--- config.mk ---
export PLATFORM = asap7
export DESIGN_NAME = uart_transmitter_flat
export DESIGN_NICKNAME = d
export VERILOG_FILES = /design/src/rtl/uart_pkg.sv /design/src/rtl/uart_transmitter_if.sv /design/src/rtl/uart_transmitter.sv /design/src/flat_wrapper.sv
export SDC_FILE = /design/constraint.sdc
export NUM_CORES = 1
export LEC_CHECK = 0
export ABC_AREA = 1
export BUFFER_PORTS_ARGS = -buffer_cell BUFx2_ASAP7_75t_R
export CAP_MARGIN = 15
export CORE_ASPECT_RATIO = 0.7
export CORE_UTILIZATION = 59
export CORNER = WC
export DETAILED_ROUTE_END_ITERATION = 6
export PLACE_DENSITY = 0.85
export SLEW_MARGIN = 20
export SYNTH_ARGS = -nofsm -noshare
export SYNTH_HDL_FRONTEND = slang
export SYNTH_SLANG_ARGS = --single-unit
--- constraint.sdc ---
# times in ps, capacitances in fF
create_clock -name clk -period 505 [get_ports clk]
set_input_delay 25.25 -clock clk [delete_from_list [all_inputs] [get_ports clk]]
set_output_delay 25.25 -clock clk [all_outputs]
set_load 10 [all_outputs]
--- src/rtl/uart_pkg.sv ---
// Shared UART definitions: frame states, oversampling ratio, default frame shape
// and the parity helper. The receiver uses the same state encoding.
package uart_pkg;

  localparam int OVERSAMPLE      = 16;
  localparam int DEFAULT_DBIT    = 8;
  localparam int DEFAULT_SB_TICK = 16;
  localparam int MAX_DBIT        = 9;

  typedef enum logic [2:0] {
    IDLE   = 3'd0,
    START  = 3'd1,
    DATA   = 3'd2,
    PARITY = 3'd3,
    STOP   = 3'd4
  } uartState_e;

  // Callers zero-extend narrower words; the extra zeros do not change the XOR.
  function automatic logic calcParity(input logic [MAX_DBIT-1:0] word, input logic odd);
    return (^word) ^ odd;
  endfunction

endpackage

--- src/rtl/uart_transmitter_if.sv ---
// Request/status bundle between the TX fifo read side and the UART transmitter.
interface uart_transmitter_if
  import uart_pkg::*;
#(
  parameter int DBIT = DEFAULT_DBIT
);

  logic            tx_start;
  logic [DBIT-1:0] tx_dataIn;
  logic            tx_busy;
  logic            tx_doneTick;

  modport master (
    output tx_start,
    output tx_dataIn,
    input  tx_busy,
    input  tx_doneTick
  );

  modport slave (
    input  tx_start,
    input  tx_dataIn,
    output tx_busy,
    output tx_doneTick
  );

endinterface

--- src/rtl/uart_transmitter.sv ---
// UART transmitter: start bit, DBIT data bits LSB first, optional parity, stop period,
// all timed by the shared 16x oversampling tick from baud_gen.
module uart_transmitter
  import uart_pkg::*;
#(
  parameter int DBIT       = DEFAULT_DBIT,
  parameter int SB_TICK    = DEFAULT_SB_TICK,
  parameter bit PARITY_EN  = 1'b0,
  parameter bit PARITY_ODD = 1'b0
) (
  input  logic              clk,
  input  logic              reset_n,
  input  logic              s_tick,
  uart_transmitter_if.slave txIf,
  output logic              tx
);

  localparam int S_MAX = (SB_TICK > OVERSAMPLE) ? SB_TICK : OVERSAMPLE;
  localparam int S_W   = $clog2(S_MAX);
  localparam int N_W   = (DBIT > 1) ? $clog2(DBIT) : 1;

  localparam logic [S_W-1:0] S_BIT_LAST  = S_W'(OVERSAMPLE - 1);
  localparam logic [S_W-1:0] S_STOP_LAST = S_W'(SB_TICK - 1);
  localparam logic [N_W-1:0] N_LAST      = N_W'(DBIT - 1);

  uartState_e      stateReg, stateNext;
  logic [S_W-1:0]  sReg, sNext;
  logic [N_W-1:0]  nReg, nNext;
  logic [DBIT-1:0] shiftReg, shiftNext;
  logic            parReg, parNext;
  logic            txReg, txNext;
  logic            doneTick;

  always_ff @(posedge clk or negedge reset_n) begin
    if (!reset_n) begin
      stateReg <= IDLE;
      sReg     <= '0;
      nReg     <= '0;
      shiftReg <= '0;
      parReg   <= 1'b0;
      txReg    <= 1'b1;
    end else begin
      stateReg <= stateNext;
      sReg     <= sNext;
      nReg     <= nNext;
      shiftReg <= shiftNext;
      parReg   <= parNext;
      txReg    <= txNext;
    end
  end

  // Acceptance happens on any clk in IDLE; every later step waits for s_tick.
  always_comb begin
    stateNext = stateReg;
    sNext     = sReg;
    nNext     = nReg;
    shiftNext = shiftReg;
    parNext   = parReg;
    doneTick  = 1'b0;
    case (stateReg)
      IDLE: begin
        if (txIf.tx_start) begin
          shiftNext = txIf.tx_dataIn;
          parNext   = calcParity(MAX_DBIT'(txIf.tx_dataIn), PARITY_ODD);
          sNext     = '0;
          stateNext = START;
        end
      end
      START: begin
        if (s_tick) begin
          if (sReg == S_BIT_LAST) begin
            sNext     = '0;
            nNext     = '0;
            stateNext = DATA;
          end else begin
            sNext = sReg + 1'b1;
          end
        end
      end
      DATA: begin
        if (s_tick) begin
          if (sReg == S_BIT_LAST) begin
            sNext     = '0;
            shiftNext = shiftReg >> 1;
            if (nReg == N_LAST) begin
              stateNext = PARITY_EN ? PARITY : STOP;
            end else begin
              nNext = nReg + 1'b1;
            end
          end else begin
            sNext = sReg + 1'b1;
          end
        end
      end
      PARITY: begin
        if (s_tick) begin
          if (sReg == S_BIT_LAST) begin
            sNext     = '0;
            stateNext = STOP;
          end else begin
            sNext = sReg + 1'b1;
          end
        end
      end
      STOP: begin
        if (s_tick) begin
          if (sReg == S_STOP_LAST) begin
            sNext     = '0;
            doneTick  = 1'b1;
            stateNext = IDLE;
          end else begin
            sNext = sReg + 1'b1;
          end
        end
      end
      default: begin
        stateNext = IDLE;
      end
    endcase
  end

  // The line level is decoded from the upcoming state so tx stays a clean flop output.
  always_comb begin
    txNext = 1'b1;
    case (stateNext)
      IDLE:    txNext = 1'b1;
      START:   txNext = 1'b0;
      DATA:    txNext = shiftNext[0];
      PARITY:  txNext = parNext;
      STOP:    txNext = 1'b1;
      default: txNext = 1'b1;
    endcase
  end

  assign tx               = txReg;
  assign txIf.tx_busy     = (stateReg != IDLE);
  assign txIf.tx_doneTick = doneTick;

  // The fifo read side relies on these: it pops on tx_doneTick and re-requests once idle.
  assert property (@(posedge clk) disable iff (!reset_n) txIf.tx_doneTick |=> !txIf.tx_busy);
  assert property (@(posedge clk) disable iff (!reset_n) !txIf.tx_busy |-> txReg);

endmodule
--- src/flat_wrapper.sv ---
// flat-port wrapper written by rule: the top's interface ports become plain ports
module uart_transmitter_flat import uart_pkg::*;
#(
  parameter int DBIT       = DEFAULT_DBIT,
  parameter int SB_TICK    = DEFAULT_SB_TICK,
  parameter bit PARITY_EN  = 1'b0,
  parameter bit PARITY_ODD = 1'b0
)
  (clk, reset_n, s_tick, tx, txIf_tx_start, txIf_tx_dataIn, txIf_tx_busy, txIf_tx_doneTick);
  uart_transmitter_if #(.DBIT(DBIT)) txIf_i ();
  input  logic clk;
  input  logic reset_n;
  input  logic s_tick;
  output logic tx;
  input wire logic [$bits(txIf_i.tx_start)-1:0] txIf_tx_start;
  input wire logic [$bits(txIf_i.tx_dataIn)-1:0] txIf_tx_dataIn;
  output wire logic [$bits(txIf_i.tx_busy)-1:0] txIf_tx_busy;
  output wire logic [$bits(txIf_i.tx_doneTick)-1:0] txIf_tx_doneTick;
  assign txIf_i.tx_start = txIf_tx_start;
  assign txIf_i.tx_dataIn = txIf_tx_dataIn;
  assign txIf_tx_busy = txIf_i.tx_busy;
  assign txIf_tx_doneTick = txIf_i.tx_doneTick;
  uart_transmitter #(.DBIT(DBIT), .SB_TICK(SB_TICK), .PARITY_EN(PARITY_EN), .PARITY_ODD(PARITY_ODD)) u_core (.clk(clk), .reset_n(reset_n), .s_tick(s_tick), .txIf(txIf_i), .tx(tx));
endmodule
### Word-level counts from Yosys, hierarchy flattened

Cells that the tools add are included.

| storage, ports and cells | value |
|---|---|
| logic and storage cells | 66 |
| register bits after elaboration | 20 |
| input port bits | 12 |

| cells by class | value |
|---|---|
| add/subtract/negate cells | 2 |
| reduce and logical (&&, ||, !) cells | 10 |
| multiplexer cells | 31 |
| eq/ne operators | 16 |

Operator list:

| cell | count |
|---|---|
| $mux 3 | 15 |
| $mux 8 | 3 |
| $pmux 8 s2 | 1 |
| $pmux 3 s5 | 1 |
| $eq 3x2->1 const B | 4 |
| $mux 4 | 3 |
| $reduce_xor 9->1 | 1 |
| $ne 2x2->1 const B | 4 |
| $pmux 4 s2 | 1 |
| $eq 3x1->1 const B | 2 |
| $eq 3x3->1 const B | 2 |
| $ne 2x1->1 const B | 3 |
| $pmux 3 s2 | 1 |
| $reduce_and 6->1 | 1 |
| $reduce_bool 2->1 | 3 |
| $mux 1 | 5 |
| $add 4x1->4 const B | 1 |
| $eq 4x4->1 const B | 1 |
| $reduce_and 4->1 | 1 |
| $reduce_or 4->1 | 1 |
| $add 3x1->3 const B | 1 |
| $logic_not 3->1 | 1 |
| $pmux 1 s3 | 1 |
| $reduce_and 3->1 | 1 |
| $reduce_bool 3->1 | 1 |

### Depth between registers and ports, before layout

Gate-level depths: netlist of run 1.

| depth | value |
|---|---|
| word-level depth | 7 |
| mapped depth | 8 |
| gate-level depth less buffers | 8 |

### Worst setup path before layout of run 1

OpenSTA, ideal clock, no wires.

| path | value |
|---|---|
| kind | register to register |
| start point | reg u_core.stateReg[2] |
| end point | reg u_core.sReg[1] |
| buffers on the path | 0 |
| path slack | 76.1 ps |
| library setup time | 34.1 ps |
| data arrival time | 394.8 ps |
| cell stages (with the launch flop) | 7 |
| cells stage by stage | DFFASRHQNx1 -> AND3x4 -> INVx2 -> AND3x1 -> NOR2x1 -> NOR2x1 -> OA21x2 |

| between the ends | value |
|---|---|
| word-level cells in the longest chain between the ends | 4 |
| elaborated cells between the ends (all ways) | 11 |
| those cells by class | eq/ne: 6; mux: 1; reduce/logical: 4 |

Ends and longest elaborated chain:

| what | RTL line | RTL |
|---|---|---|
| from (decl) | uart_transmitter.sv:26 | `uartState_e stateReg, stateNext;` |
| from (signal assigned) | uart_transmitter.sv:43 | `stateReg <= stateNext;` |
| $eq 3x1->1, or another cell as far along | uart_transmitter.sv:60 | `case (stateReg)` |
| $reduce_or 4->1 (no line) | -- |  |
| $ne 2x1->1 (no line) / $reduce_bool 2->1 (equally long branches) | -- |  |
| $reduce_and 3->1 (no line) | -- |  |
| to (signal assigned) | uart_transmitter.sv:44 | `sReg <= sNext;` |
| to (decl) | uart_transmitter.sv:27 | `logic [S_W-1:0] sReg, sNext;` |

Several ways; a longest one is shown, not always the timed one.
A chain may end at the register's enable or synchronous reset.

### Final worst setup path of run 1

| path | value |
|---|---|
| start point | reg u_core.stateReg[2] |
| end point | reg u_core.shiftReg[4] |

| between the ends | value |
|---|---|
| word-level cells in the longest chain between the ends | 3 |
| elaborated cells between the ends (all ways) | 8 |
| those cells by class | eq/ne: 4; mux: 1; reduce/logical: 3 |

Ends and longest elaborated chain:

| what | RTL line | RTL |
|---|---|---|
| $eq 3x2->1 / $logic_not 3->1 (equally long branches) | uart_transmitter.sv:60 |  |
| $ne 2x1->1 (no line), or another cell as far along | -- |  |
| $reduce_and 4->1 (no line) | -- |  |
| to (signal assigned) | uart_transmitter.sv:46 | `shiftReg <= shiftNext;` |
| to (decl) | uart_transmitter.sv:29 | `logic [DBIT-1:0] shiftReg, shiftNext;` |

Several ways; a longest one is shown, not always the timed one.

==> results.md, run 1 <==
- DRT M2 WL: 125 um
- Final worst slack: 55.5 ps
- Setup Crit Path Kind: reg2reg
- Max_cap viols: 0
- Synthesized area: 20.0 sq um
- Overall Global Routing Usage: 7.29%
- Count leader, synth: INVx1
- Placed Area: 22.5 sq um
- DR pass1 iterations: 2
- Critical Path Start Type: flop
- Peak supply drop: 2.21 mV
- Post-Synthesis Cells: 147
- Residual DRC: 0
- First-pass GRT wire length: 577 um
- Synth unique cells: 30
- Setup repair after global routing missed its margin: false
- Worst hold margin: 7.06 ps
- Die area: 61.6 sq um
- Clk Latency, worst-skew pair: 68 ps
- Critical-path top delay cell: DFFASRHQNx1
- GPL Wtd Cong: 0.512
- Crit-path cells: INVx3 > NOR2x2 > NAND2x2 > AOI21x1 > AO21x1 > NAND2x1 > OA21x2
- H-Tree Depth: 1
- Fmax: 2.22 GHz
- Hold buffer count at cts: 11
- HPWL Detailed: 263 um
- Non-Filler Instances: 228
- Slew Limit Fails: 0
- Final Skew: 6.62 ps
- CTS root buf: BUFx2
- Via count: 1411
- R2r endpoint: u_core.shiftReg[4]$_DFFE_PN0P_
- Inst Count DP: 213
- CP required: 554 ps
- Ant diodes: 0
- Design Power: 191 uW
- Port Buf Inserts: 14
- Dpl ws: 58.5 ps
- Hold Fails Final Rpt: 0
- Commonest cells in the synthesized netlist: INVx1 (21), DFFASRHQNx1 (20), NAND2x1 (19)
- Slew @ Worst Pin: 127 ps
- CP Depth: 7
- Status: finished clean
- CP arrival: 498 ps
- Post-synth top area cell: DFFASRHQNx1
- Post-Route Setup TNS: 0 ps
- Largest fanout on the critical path: 9
- Layout cell share with drive strength beyond 1: 33.0%
- Post-CTS setup buffer count: 0
- CTS resizes: 0
- Max-slew headroom at the worst pin: 60.3%
- Register area share after synthesis: 37.9%
- FF+latch count, synth: 20
- CP max stage delay: 142 ps
- Total congestion overflow: 0
- Nets@finish: 207
- Leakage power: 235 nW
- Worst hold path startpoint: txIf_tx_dataIn[3]
- Crit share post-route: 89.0%
- Num ports: 15
- Util after Layout: 74.7%
- Power per Cell Area: 8060 nW/um^2
- Clock buffer depth: 2
- DR iter-0 viols: 18
- Crit-path leading delay family: compound AO/OA/AOI/OAI gates
- Clock slew at reported path FFs: 53 ps
- CTS Sinks: 20
- Area grow syn2layout: 18.4%
- Vias in the first global route: 1260
- M3 WL: 169 um
- R2R Setup Slk: 56 ps
- WL/cell: 1.47 um
- Synth Flop Type: DFFASRHQNx1
- Synthesis Warnings: 1
- Post-synth top area share: 37.9%
- Die width: 8.96 um
- Core footprint: 31.7 sq um
- Post-DRT Antenna Nets: 0
- Row Count: 17
- DR WL M4: 33 um
- Share of flip-flops with an asynchronous set or reset after synthesis: 100%
- Die height: 6.87 um
- Vias per cell: 6.19
- Number of clock buffers inserted by TritonCTS: 3
- Initial core utilization: 63.1%
- WP buf/inv: 1
- Crit. End Element: flop
- Post-layout min period: 449 ps
- Area contributors post-synth: DFFASRHQNx1 (38%), NAND2x1 (8.3%), NOR2x1 (6.1%)
- Mean Syn Cell Area: 0.136 sq um
- FF-to-FF Start: u_core.stateReg[2]$_DFF_PN0_
- Endpoint, Worst Hold: u_core.shiftReg[3]$_DFFE_PN0P_
- Worst hold path type: in2reg
- Hold path depth: 4
- Final wirelength: 336 um
- R2R depth: 7
- Finished Cell Area: 23.7 sq um
- Largest net degree at the start of global routing: 20
- CTS tree: done
- Setup Viol. Count Final: 0
==> state kept, by name, summed over array words and instances, names as in the netlist <==
| register | count |
|---|---|
| u_core.sReg | 4 |
| u_core.stateReg | 3 |
| u_core.parReg | 1 |
| u_core.nReg | 3 |
| u_core.shiftReg | 8 |
| u_core.tx | 1 |
==> tightest hold or removal path: stages <==
cell     delay, ps
BUFx2           26
INVx1           11
OA21x2          29
NAND2x1         13
==> metal layers <==
layer / track usage, % / vias up / share of wire, %
M2: 17.7 / 771 / 37
M1: - / 543 / -
M3: 13.9 / 87 / 50
M5: 1.52 / 0 / 2.4
M4: 2.59 / 10 / 9.8
M7: 0 / - / 0
M6: 0 / 0 / 0
==> how the worst max path moves through the flow <==
stage / startpoint / slack (ps) / to
3_5_place_dp: u_core.stateReg[2]$_DFF_PN0_ / 59 / u_core.shiftReg[6]$_DFFE_PN0P_
5_1_grt: u_core.stateReg[2]$_DFF_PN0_ / 36 / u_core.tx$_DFF_PN1_
4_1_cts: u_core.stateReg[2]$_DFF_PN0_ / 55 / u_core.tx$_DFF_PN1_
2_1_floorplan: u_core.stateReg[2]$_DFF_PN0_ / 76 / u_core.sReg[1]$_DFFE_PN0P_
6_report: u_core.stateReg[2]$_DFF_PN0_ / 56 / u_core.shiftReg[4]$_DFFE_PN0P_
3_3_place_gp: u_core.stateReg[2]$_DFF_PN0_ / 74 / u_core.shiftReg[6]$_DFFE_PN0P_
==> cell type report <==
cell class / instances / area (sq um)
multi-input cells: 99 / 10.8
fillers: 175 / 8.02
clock buffers: 4 / 0.394
tie cells: 20 / 0.875
flip-flops and latches: 20 / 7.58
well taps: 34 / 0.991
inverters: 23 / 1.05
repair buffers: 28 / 2.04
==> placed cells by master, fill, tap and decap left out, types with 2 or more instances in the layout <==
master / n
BUFx2: 31
INVx1: 21
DFFASRHQNx1: 20
TIEHIx1: 20
NAND2x1: 19
NOR2x1: 14
AO21x1: 8
OAI21x1: 7
AND3x1: 7
AOI21x1: 6
OA21x2: 6
XOR2x2: 5
NAND2x2: 4
AOI22x1: 4
XNOR2x2: 4
NOR2x2: 3
AND2x2: 3
OR5x1: 2
==> where the power goes <==
group / total [mW] / internal (mW) / leakage (nW) / switching (mW)
combinational: 0.102 / 0.0436 / 185 / 0.0586
clock: 0.0209 / 0.00998 / 6.13 / 0.0109
sequential: 0.0678 / 0.0553 / 44.0 / 0.0124
==> cell families after synthesis <==
kind of cell	count (synthesis)	synth area share [%]
AO/OA/AOI/OAI	34	18.9
other	1	0.218
buffers and inverters	27	8.08
AND/OR/NAND/NOR	56	27.7
flip-flops	20	37.9
XOR/XNOR	9	7.21
Power figures use the tool's default switching activity.
==> inputs of run 2 (changes only) <==
--- a/config.mk
+++ b/config.mk
@@ -5,11 +5,11 @@
 export SDC_FILE = /design/constraint.sdc
 export NUM_CORES = 1
 export LEC_CHECK = 0
-export ABC_AREA = 1
+export ABC_AREA = 0
 export BUFFER_PORTS_ARGS = -buffer_cell BUFx2_ASAP7_75t_R
 export CAP_MARGIN = 15
 export CORE_ASPECT_RATIO = 0.7
-export CORE_UTILIZATION = 59
+export CORE_UTILIZATION = 58
 export CORNER = WC
 export DETAILED_ROUTE_END_ITERATION = 6
 export PLACE_DENSITY = 0.85
==> run 2 against run 1 <==
Net effect: core utilization decreased by 1.6 points; synthesized area decreased by 12%; sequential power increased by 15%; combinational power decreased by 15%; register-to-register slack improved by 30 ps; critical path type is now reg2out; count of clock-buffer cells in the layout unchanged; flip-flop and latch count unchanged.
==> results.md, run 2 <==
- Status: finished clean
- Num ports: 15 (unchanged)
- CTS Sinks: 20 (unchanged)
- CTS tree: done
- Worst hold path startpoint: txIf_tx_dataIn[2]
- CTS root buf: BUFx2
- Post-synth top area cell: DFFASRHQNx1
- DR pass1 iterations: 2 (unchanged)
- Count leader, synth: INVx1
- R2R depth: 5 (-2)
- Synth unique cells: 28 (-6.7%)
- GRT M4 Usage: 2.47% (-0.11 points)
- Busiest layer in global routing: M2
- Vias per cell: 6.64 (+7.4%)
- Clock slew at reported path FFs: 51 ps (-2 ps)
- Setup Viol. Count Final: 0 (unchanged)
- Slew Limit Fails: 0 (unchanged)
- Worst hold path type: in2reg
- Dpl ws: 91.2 ps (+32.7 ps)
- Fmax: 2.30 GHz (+3.2%)
- Crit. End Element: output pin
- Clock buffer depth: 2 (unchanged)
- Share of flip-flops with an asynchronous set or reset after synthesis: 100% (unchanged)
- Die area: 56.7 sq um (-7.9%)
- Final worst slack: 69.7 ps (+14.1 ps)
- Synthesized area: 17.6 sq um (-12%)
- Max reg flops: 8 (unchanged)
- Post-layout min period: 435 ps (-14.1 ps)
- Synthesis Warnings: 1 (unchanged)
- Ant diodes: 0 (unchanged)
- Initial core utilization: 62.3% (-0.75 points)
- Power per Cell Area: 8980 nW/um^2 (+12%)
- Max-slew headroom at the worst pin: 57.7% (-2.7 points)
- Setup repair after global routing missed its margin: false
- Leakage power: 184 nW (-22%)
- Max_cap viols: 0 (unchanged)
- GPL Wtd Cong: 0.513 (+0.12%)
- Via count: 1289 (-8.6%)
- Commonest cells in the synthesized netlist: INVx1 (25), DFFASRHQNx1 (20), AO21x1 (9)
- CP max stage delay: 137 ps (-6 ps)
- Synth Flop Type: DFFASRHQNx1
- Vias in the first global route: 1171 (-7.1%)
- Hold path depth: 4 (unchanged)
- Hold Fails Final Rpt: 0 (unchanged)
- Post-DRT Antenna Nets: 0 (unchanged)
- Layout cell share with drive strength beyond 1: 35.2% (+2.2 points)
- Endpoint, Worst Hold: u_core.shiftReg[2]$_DFFE_PN0P_
- Total congestion overflow: 0 (unchanged)
- HPWL Detailed: 255 um (-3.0%)
- Slew @ Worst Pin: 135 ps (+8.56 ps)
- Overall Global Routing Usage: 7.42% (+0.13 points)
- WP buf/inv: 1 (unchanged)
- Clk Latency, worst-skew pair: 68 ps (about the same)
- CP arrival: 410 ps (-88 ps)
- Crit-path leading delay family: simple AND/OR/NAND/NOR gates
- Area contributors post-synth: DFFASRHQNx1 (43%), INVx1 (6.2%), OA222x2 (6.0%)
- H-Tree Depth: 1 (unchanged)
- Area grow syn2layout: 17.2%
- Critical Path Start Type: flop
- Peak supply drop: 2.11 mV (-4.5%)
- Grt M3 use: 14.7% (+0.85 points)
- Register area share after synthesis: 43.1% (+5.2 points)
- Port Buf Inserts: 14 (unchanged)
- Most common cell after layout, fill and taps aside: INVx1
- Number of clock buffers inserted by TritonCTS: 3 (unchanged)
- WL/cell: 1.65 um (+12%)
- Largest fanout on the critical path: 7 (-2)
- Largest net degree at the start of global routing: 20 (unchanged)
- Final Skew: 6.67 ps (+0.0560 ps)
- Most frequent cells in the layout: INVx1 (25), BUFx2 (24), DFFASRHQNx1 (20), TIEHIx1 (20), AO21x1 (9)
- Row Count: 16 (-1)
- Post-Route Setup TNS: 0 ps (unchanged)
- Setup Crit Path Kind: reg2out
- Crit-path cells: NOR2x2 > AND4x2 > AND2x2 > BUFx2
- Nets@finish: 175 (-15%)
- Die height: 6.61 um (-3.9%)
- M2 Use GR: 16.8% (-0.85 points)
- Final wirelength: 321 um (-4.5%)
- Residual DRC: 0 (unchanged)
- First-pass GRT wire length: 527 um (-8.7%)
- DR iter-0 viols: 33 (+15)
- R2r endpoint: u_core.nReg[2]$_DFFE_PN0P_
- Leading registers by flop count: u_core.shiftReg x8, u_core.sReg x4
- Mean Syn Cell Area: 0.141 sq um (+3.4%)
- CP required: 480 ps (-74 ps)
- FF+latch count, synth: 20 (unchanged)
- Crit share post-route: 86.2% (-2.8 points)
- Die width: 8.58 um (-4.2%)
- Post-Synthesis Cells: 125 (-15%)
- FF-to-FF Start: u_core.sReg[0]$_DFFE_PN0P_
- Post-synth top area share: 43.1% (+5.2 points)
- Critical-path top delay cell: DFFASRHQNx1
- Register name with the most flops: u_core.shiftReg
- Core footprint: 28.2 sq um (-11%)
- R2R Setup Slk: 85 ps (+30 ps)
-- run 2: cell count changes in the layout (fill, tap and decap cells not counted), sizes merged, moves of 3 or more --
cell   before  now
NAND2      23    4
NOR2       17    4
BUF        32   25
OA222       0    6
AOI21       6    1
AND3        8    4
OR3         1    5
XOR2        5    1
AND4        0    3
OAI21       7    4
-- run 2: layer usage --
| metal | wire length, um | vias to the layer above |
|---|---|---|
| M3 | 150 | 105 |
| M1 | - | 478 |
| M4 | 44 | 15 |
| M5 | 15 | 0 |
| M7 | 0 | - |
| M2 | 111 | 691 |
| M6 | 0 | 0 |
-- run 2: metrics by stage --
step	instance area [sq um]	std cells	utilization, %	total power, mW	hold slack (ps)
5_1_grt	20.6	194	73.1	0.191	1.53
3_5_place_dp	19.7	183	69.9	0.164	52.7
6_report	20.6	194	73.1	0.185	0.882
3_3_place_gp	19.7	183	69.9	0.161	52.0
4_1_cts	20.6	194	73.1	0.185	0.264
2_1_floorplan	18.4	144	-	0.156	-17.6
-- run 2: where the power goes --
group          switching, mW  leakage, nW  internal, mW  total (mW)
Sequential            0.0182         48.0        0.0599      0.0781
Clock                 0.0106         6.13       0.00998      0.0206
Combinational         0.0422          130        0.0444      0.0867
-- run 2: what timing repair did --
action,CTS,global route
endpoints found under the hold margin,22,0
endpoints found under the setup margin,0,0
setup buffers,0,0
gates resized for setup,0,0
hold buffers,7,0
-- run 2: cell families (layout without fill, tap and decap cells) --
family / count (synthesis) / after routing / synth area share (%)
other: 1 / 20 / 0.249
AO/OA/AOI/OAI: 35 / 35 / 24.5
XOR/XNOR: 7 / 7 / 6.38
buffers and inverters: 32 / 50 / 9.94
AND/OR/NAND/NOR: 30 / 30 / 15.8
flip-flops: 20 / 20 / 43.1
-- run 2: worst max path at each step --
stage | from | cells past startpoint | slack, ps | end
4_1_cts | u_core.sReg[0]$_DFFE_PN0P_ | 4 | 67 | txIf_tx_doneTick
3_3_place_gp | u_core.sReg[0]$_DFFE_PN0P_ | 5 | 100 | u_core.nReg[2]$_DFFE_PN0P_
2_1_floorplan | u_core.sReg[0]$_DFFE_PN0P_ | 5 | 109 | u_core.nReg[2]$_DFFE_PN0P_
3_5_place_dp | u_core.sReg[0]$_DFFE_PN0P_ | 5 | 91 | u_core.nReg[2]$_DFFE_PN0P_
6_report | u_core.sReg[0]$_DFFE_PN0P_ | 4 | 70 | txIf_tx_doneTick
5_1_grt | u_core.sReg[0]$_DFFE_PN0P_ | 4 | 55 | txIf_tx_doneTick
-- run 2: worst register-to-register path: cells and delay by family (launching register included) --
family          cells  stage delay [ps]
simple gates        4              240
compound gates      1               17
flops               1              137
-- run 2: cell type report --
cell class | instances | area, sq um
Tie cell | 20 | 0.875
Multi-Input combinational cell | 72 | 8.22
Clock buffer | 4 | 0.394
Inverter | 25 | 1.09
Timing Repair Buffer | 21 | 1.53
Fill cell | 144 | 7.60
Sequential cell | 20 | 7.58
Tap cell | 32 | 0.933
==> inputs of run 3 (changes only) <==
--- a/config.mk
+++ b/config.mk
@@ -8,11 +8,13 @@
 export ABC_AREA = 0
 export BUFFER_PORTS_ARGS = -buffer_cell BUFx2_ASAP7_75t_R
 export CAP_MARGIN = 15
+export CELL_PAD_IN_SITES_DETAIL_PLACEMENT = 0
+export CELL_PAD_IN_SITES_GLOBAL_PLACEMENT = 1
 export CORE_ASPECT_RATIO = 0.7
-export CORE_UTILIZATION = 58
+export CORE_UTILIZATION = 46
 export CORNER = WC
 export DETAILED_ROUTE_END_ITERATION = 6
-export PLACE_DENSITY = 0.85
+export PLACE_DENSITY = 0.83
 export SLEW_MARGIN = 20
 export SYNTH_ARGS = -nofsm -noshare
 export SYNTH_HDL_FRONTEND = slang
==> constraint.sdc (replaced) <==
# times in ps, capacitances in fF
create_clock -name clk -period 505 [get_ports clk]
set_input_delay 25.25 -clock clk [delete_from_list [all_inputs] [get_ports clk]]
set_output_delay 25.25 -clock clk [all_outputs]
set_load 1 [all_outputs]
==> run 3 against run 2 <==
Net effect: count of clock-buffer cells in the layout stayed put; flip-flop and latch count stayed put; largest power group unchanged; sequential share of layout area is 0.078 points lower; critical path type is now reg2reg; wire length is 1.9% lower.
==> results.md, run 3 (synthesis gave the netlist of run 2 again) <==
- Total congestion overflow: 0 (unchanged)
- Combinational fraction of design power: 44.9% (-1.9 points)
- Die height: 7.17 um (+8.6%)
- Most frequent cells in the layout: INVx1 (25), BUFx2 (23), DFFASRHQNx1 (20), TIEHIx1 (20), AO21x1 (9)
- Max reg flops: 8 (unchanged)
- Row Count: 18 (+2)
- Overall Global Routing Usage: 6.24% (-1.2 points)
- Largest net degree at the start of global routing: 20 (unchanged)
- Initial core utilization: 49.3% (-13 points)
- Leakage power: 183 nW (-0.51%)
- Die area: 67.4 sq um (+19%)
- Post-CTS setup buffer count: 0 (unchanged)
- Crit. End Element: flop
- Worst Setup SP: u_core.sReg[0]$_DFFE_PN0P_
- Port Buf Inserts: 14 (unchanged)
- Register name with the most flops: u_core.shiftReg
- Number of clock buffers inserted by TritonCTS: 3 (unchanged)
- Clock power share: 11.5% (+0.4 points)
- Final wirelength: 315 um (-1.9%)
- WL/cell: 1.60 um (-3.4%)
- CP required: 551 ps (+71 ps)
- Sw Ratio: 36.2% (-2.1 points)
- First-pass GRT wire length: 523 um (-0.76%)
- DR iter-0 viols: 21 (-36%)
- Post-Route Setup TNS: 0 ps (unchanged)
- Hold Fails Final Rpt: 0 (unchanged)
- Final Skew: 8.08 ps (+1.40 ps)
- DR pass1 iterations: 2 (unchanged)
- Vias in the first global route: 1144 (-2.3%)
- Clk Latency, worst-skew pair: 69 ps (about the same)
- Worst hold margin: 3.50 ps (+2.62 ps)
- CP dominant cell by count: OR3x1
- Nets@finish: 174 (-0.57%)
- Critical-path top delay cell: DFFASRHQNx1
- Via count: 1259 (-2.3%)
- Clock slew at reported path FFs: 53 ps (+2 ps)
- CTS Sinks: 20 (unchanged)
- FF-to-FF Start: u_core.sReg[0]$_DFFE_PN0P_
- CP max stage delay: 138 ps (about the same)
- Crit share post-route: 82.4% (-3.8 points)
- Fmax: 2.40 GHz (+4.7%)
- Die width: 9.39 um (+9.4%)
- Num ports: 15 (unchanged)
- Slew Limit Fails: 0 (unchanged)
- Core footprint: 35.7 sq um (+26%)
- Post-layout min period: 416 ps (-19.4 ps)
- Status: finished clean
- CP arrival: 462 ps (+52 ps)
- Largest fanout on the critical path: 6 (-1)
- Max_cap viols: 0 (unchanged)
- Power per Cell Area: 8660 nW/um^2 (-3.6%)
- Crit-path cells: OR3x1 > OR3x1 > OR3x1 > OR2x2 > AOI21x1
- Residual DRC: 0 (unchanged)
- Slew @ Worst Pin: 132 ps (-3.15 ps)
- Design Power: 179 uW (-3.4%)
- Post-DRT Antenna Nets: 0 (unchanged)
- Setup Crit Path Kind: reg2reg
- H-Tree Depth: 1 (unchanged)
- HPWL Detailed: 249 um (-2.2%)
- Most common cell after layout, fill and taps aside: INVx1
- Worst hold path startpoint: txIf_tx_dataIn[2]
- Clock buffer depth: 2 (unchanged)
- CTS root buf: BUFx2
- CTS tree: done
- Sequential Power Share: 43.6% (+1.5 points)
- GPL Wtd Cong: 0.525 (+2.4%)
- Critical Path Start Type: flop
- Switching Power: 64.7 uW (-8.7%)
- Worst hold path type: in2reg
- Fill cells: 186 (+29%)
- Setup Viol. Count Final: 0 (unchanged)
- Peak supply drop: 2.04 mV (-3.3%)
- CTS resizes: 0 (unchanged)
- Internal power: 114 uW (-0.15%)
- Setup repair after global routing missed its margin: false
- Layout cell share with drive strength beyond 1: 34.8% (-0.40 points)
- Vias per cell: 6.39 (-3.8%)
- Area grow syn2layout: 17.5%
- Ant diodes: 0 (unchanged)
- Leading registers by flop count: u_core.shiftReg x8, u_core.sReg x4
- Max-slew headroom at the worst pin: 58.7% (+0.98 points)
-- run 3: cell count changes in the layout (fill, tap and decap cells not counted), sizes merged --
cell and delta:
BUF -1
-- run 3: cell type report --
class	count	area [sq um]	share of cell area, %
clock buffers	4	0.394	1.90
tie cells	20	0.875	4.23
flip-flops and latches	20	7.58	36.7
inverters	25	1.09	5.29
multi-input cells	72	8.22	39.8
repair buffers	20	1.46	7.05
well taps	36	1.05	5.08
-- run 3: worst paths after layout --
check	to	slack, ps	cells after the start
max	u_core.nReg[2]$_DFFE_PN0P_	89	5
min	u_core.shiftReg[2]$_DFFE_PN0P_	4	4
max reg2reg	u_core.nReg[2]$_DFFE_PN0P_	89	5
min reg2reg	u_core.nReg[2]$_DFFE_PN0P_	103	1
max in group asynchronous	u_core.stateReg[0]$_DFF_PN0_	395	5
min in group asynchronous	u_core.tx$_DFF_PN1_	4	4
-- run 3: power groups by stage --
| stage | registers [mW] | clock network [mW] | logic, mW |
|---|---|---|---|
| global route | 0.0790 | 0.0220 | 0.0843 |
| CTS | 0.0776 | 0.0210 | 0.0800 |
| detailed placement | 0.0786 | 0 | 0.0792 |
| global placement | 0.0783 | 0 | 0.0782 |
| floorplan | 0.0758 | 0 | 0.0752 |
| finish | 0.0780 | 0.0205 | 0.0804 |
-- run 3: layer usage --
metal	GRT usage, %	wire length, um	vias to the layer above
M1	-	-	476
M2	16.0	136	685
M3	10.9	139	79
M4	2.14	26	19
M5	1.65	12	0
M6	0	0	0
M7	0	0	-
-- run 3: what timing repair did --
action                                 in CTS  in global routing
endpoints found under the hold margin      22                  0
hold buffers                                6                  0
setup endpoints to repair                   0                  0
-- run 3: critical path: cells and delay by family, from the launching register on --
kind	cells	cell delay (ps)
AND/OR/NAND/NOR	4	236
AO/OA/AOI/OAI	1	18
flip-flops	1	138
-- run 3: metrics by stage --
step	std cells	setup WS (ps)	utilization [%]	area, sq um
2_1_floorplan	144	109	-	18.4
3_3_place_gp	187	101	55.6	19.8
3_5_place_dp	187	92.1	55.6	19.8
4_1_cts	197	91.0	57.9	20.7
5_1_grt	197	80.6	57.9	20.7
6_report	197	89.1	57.9	20.7
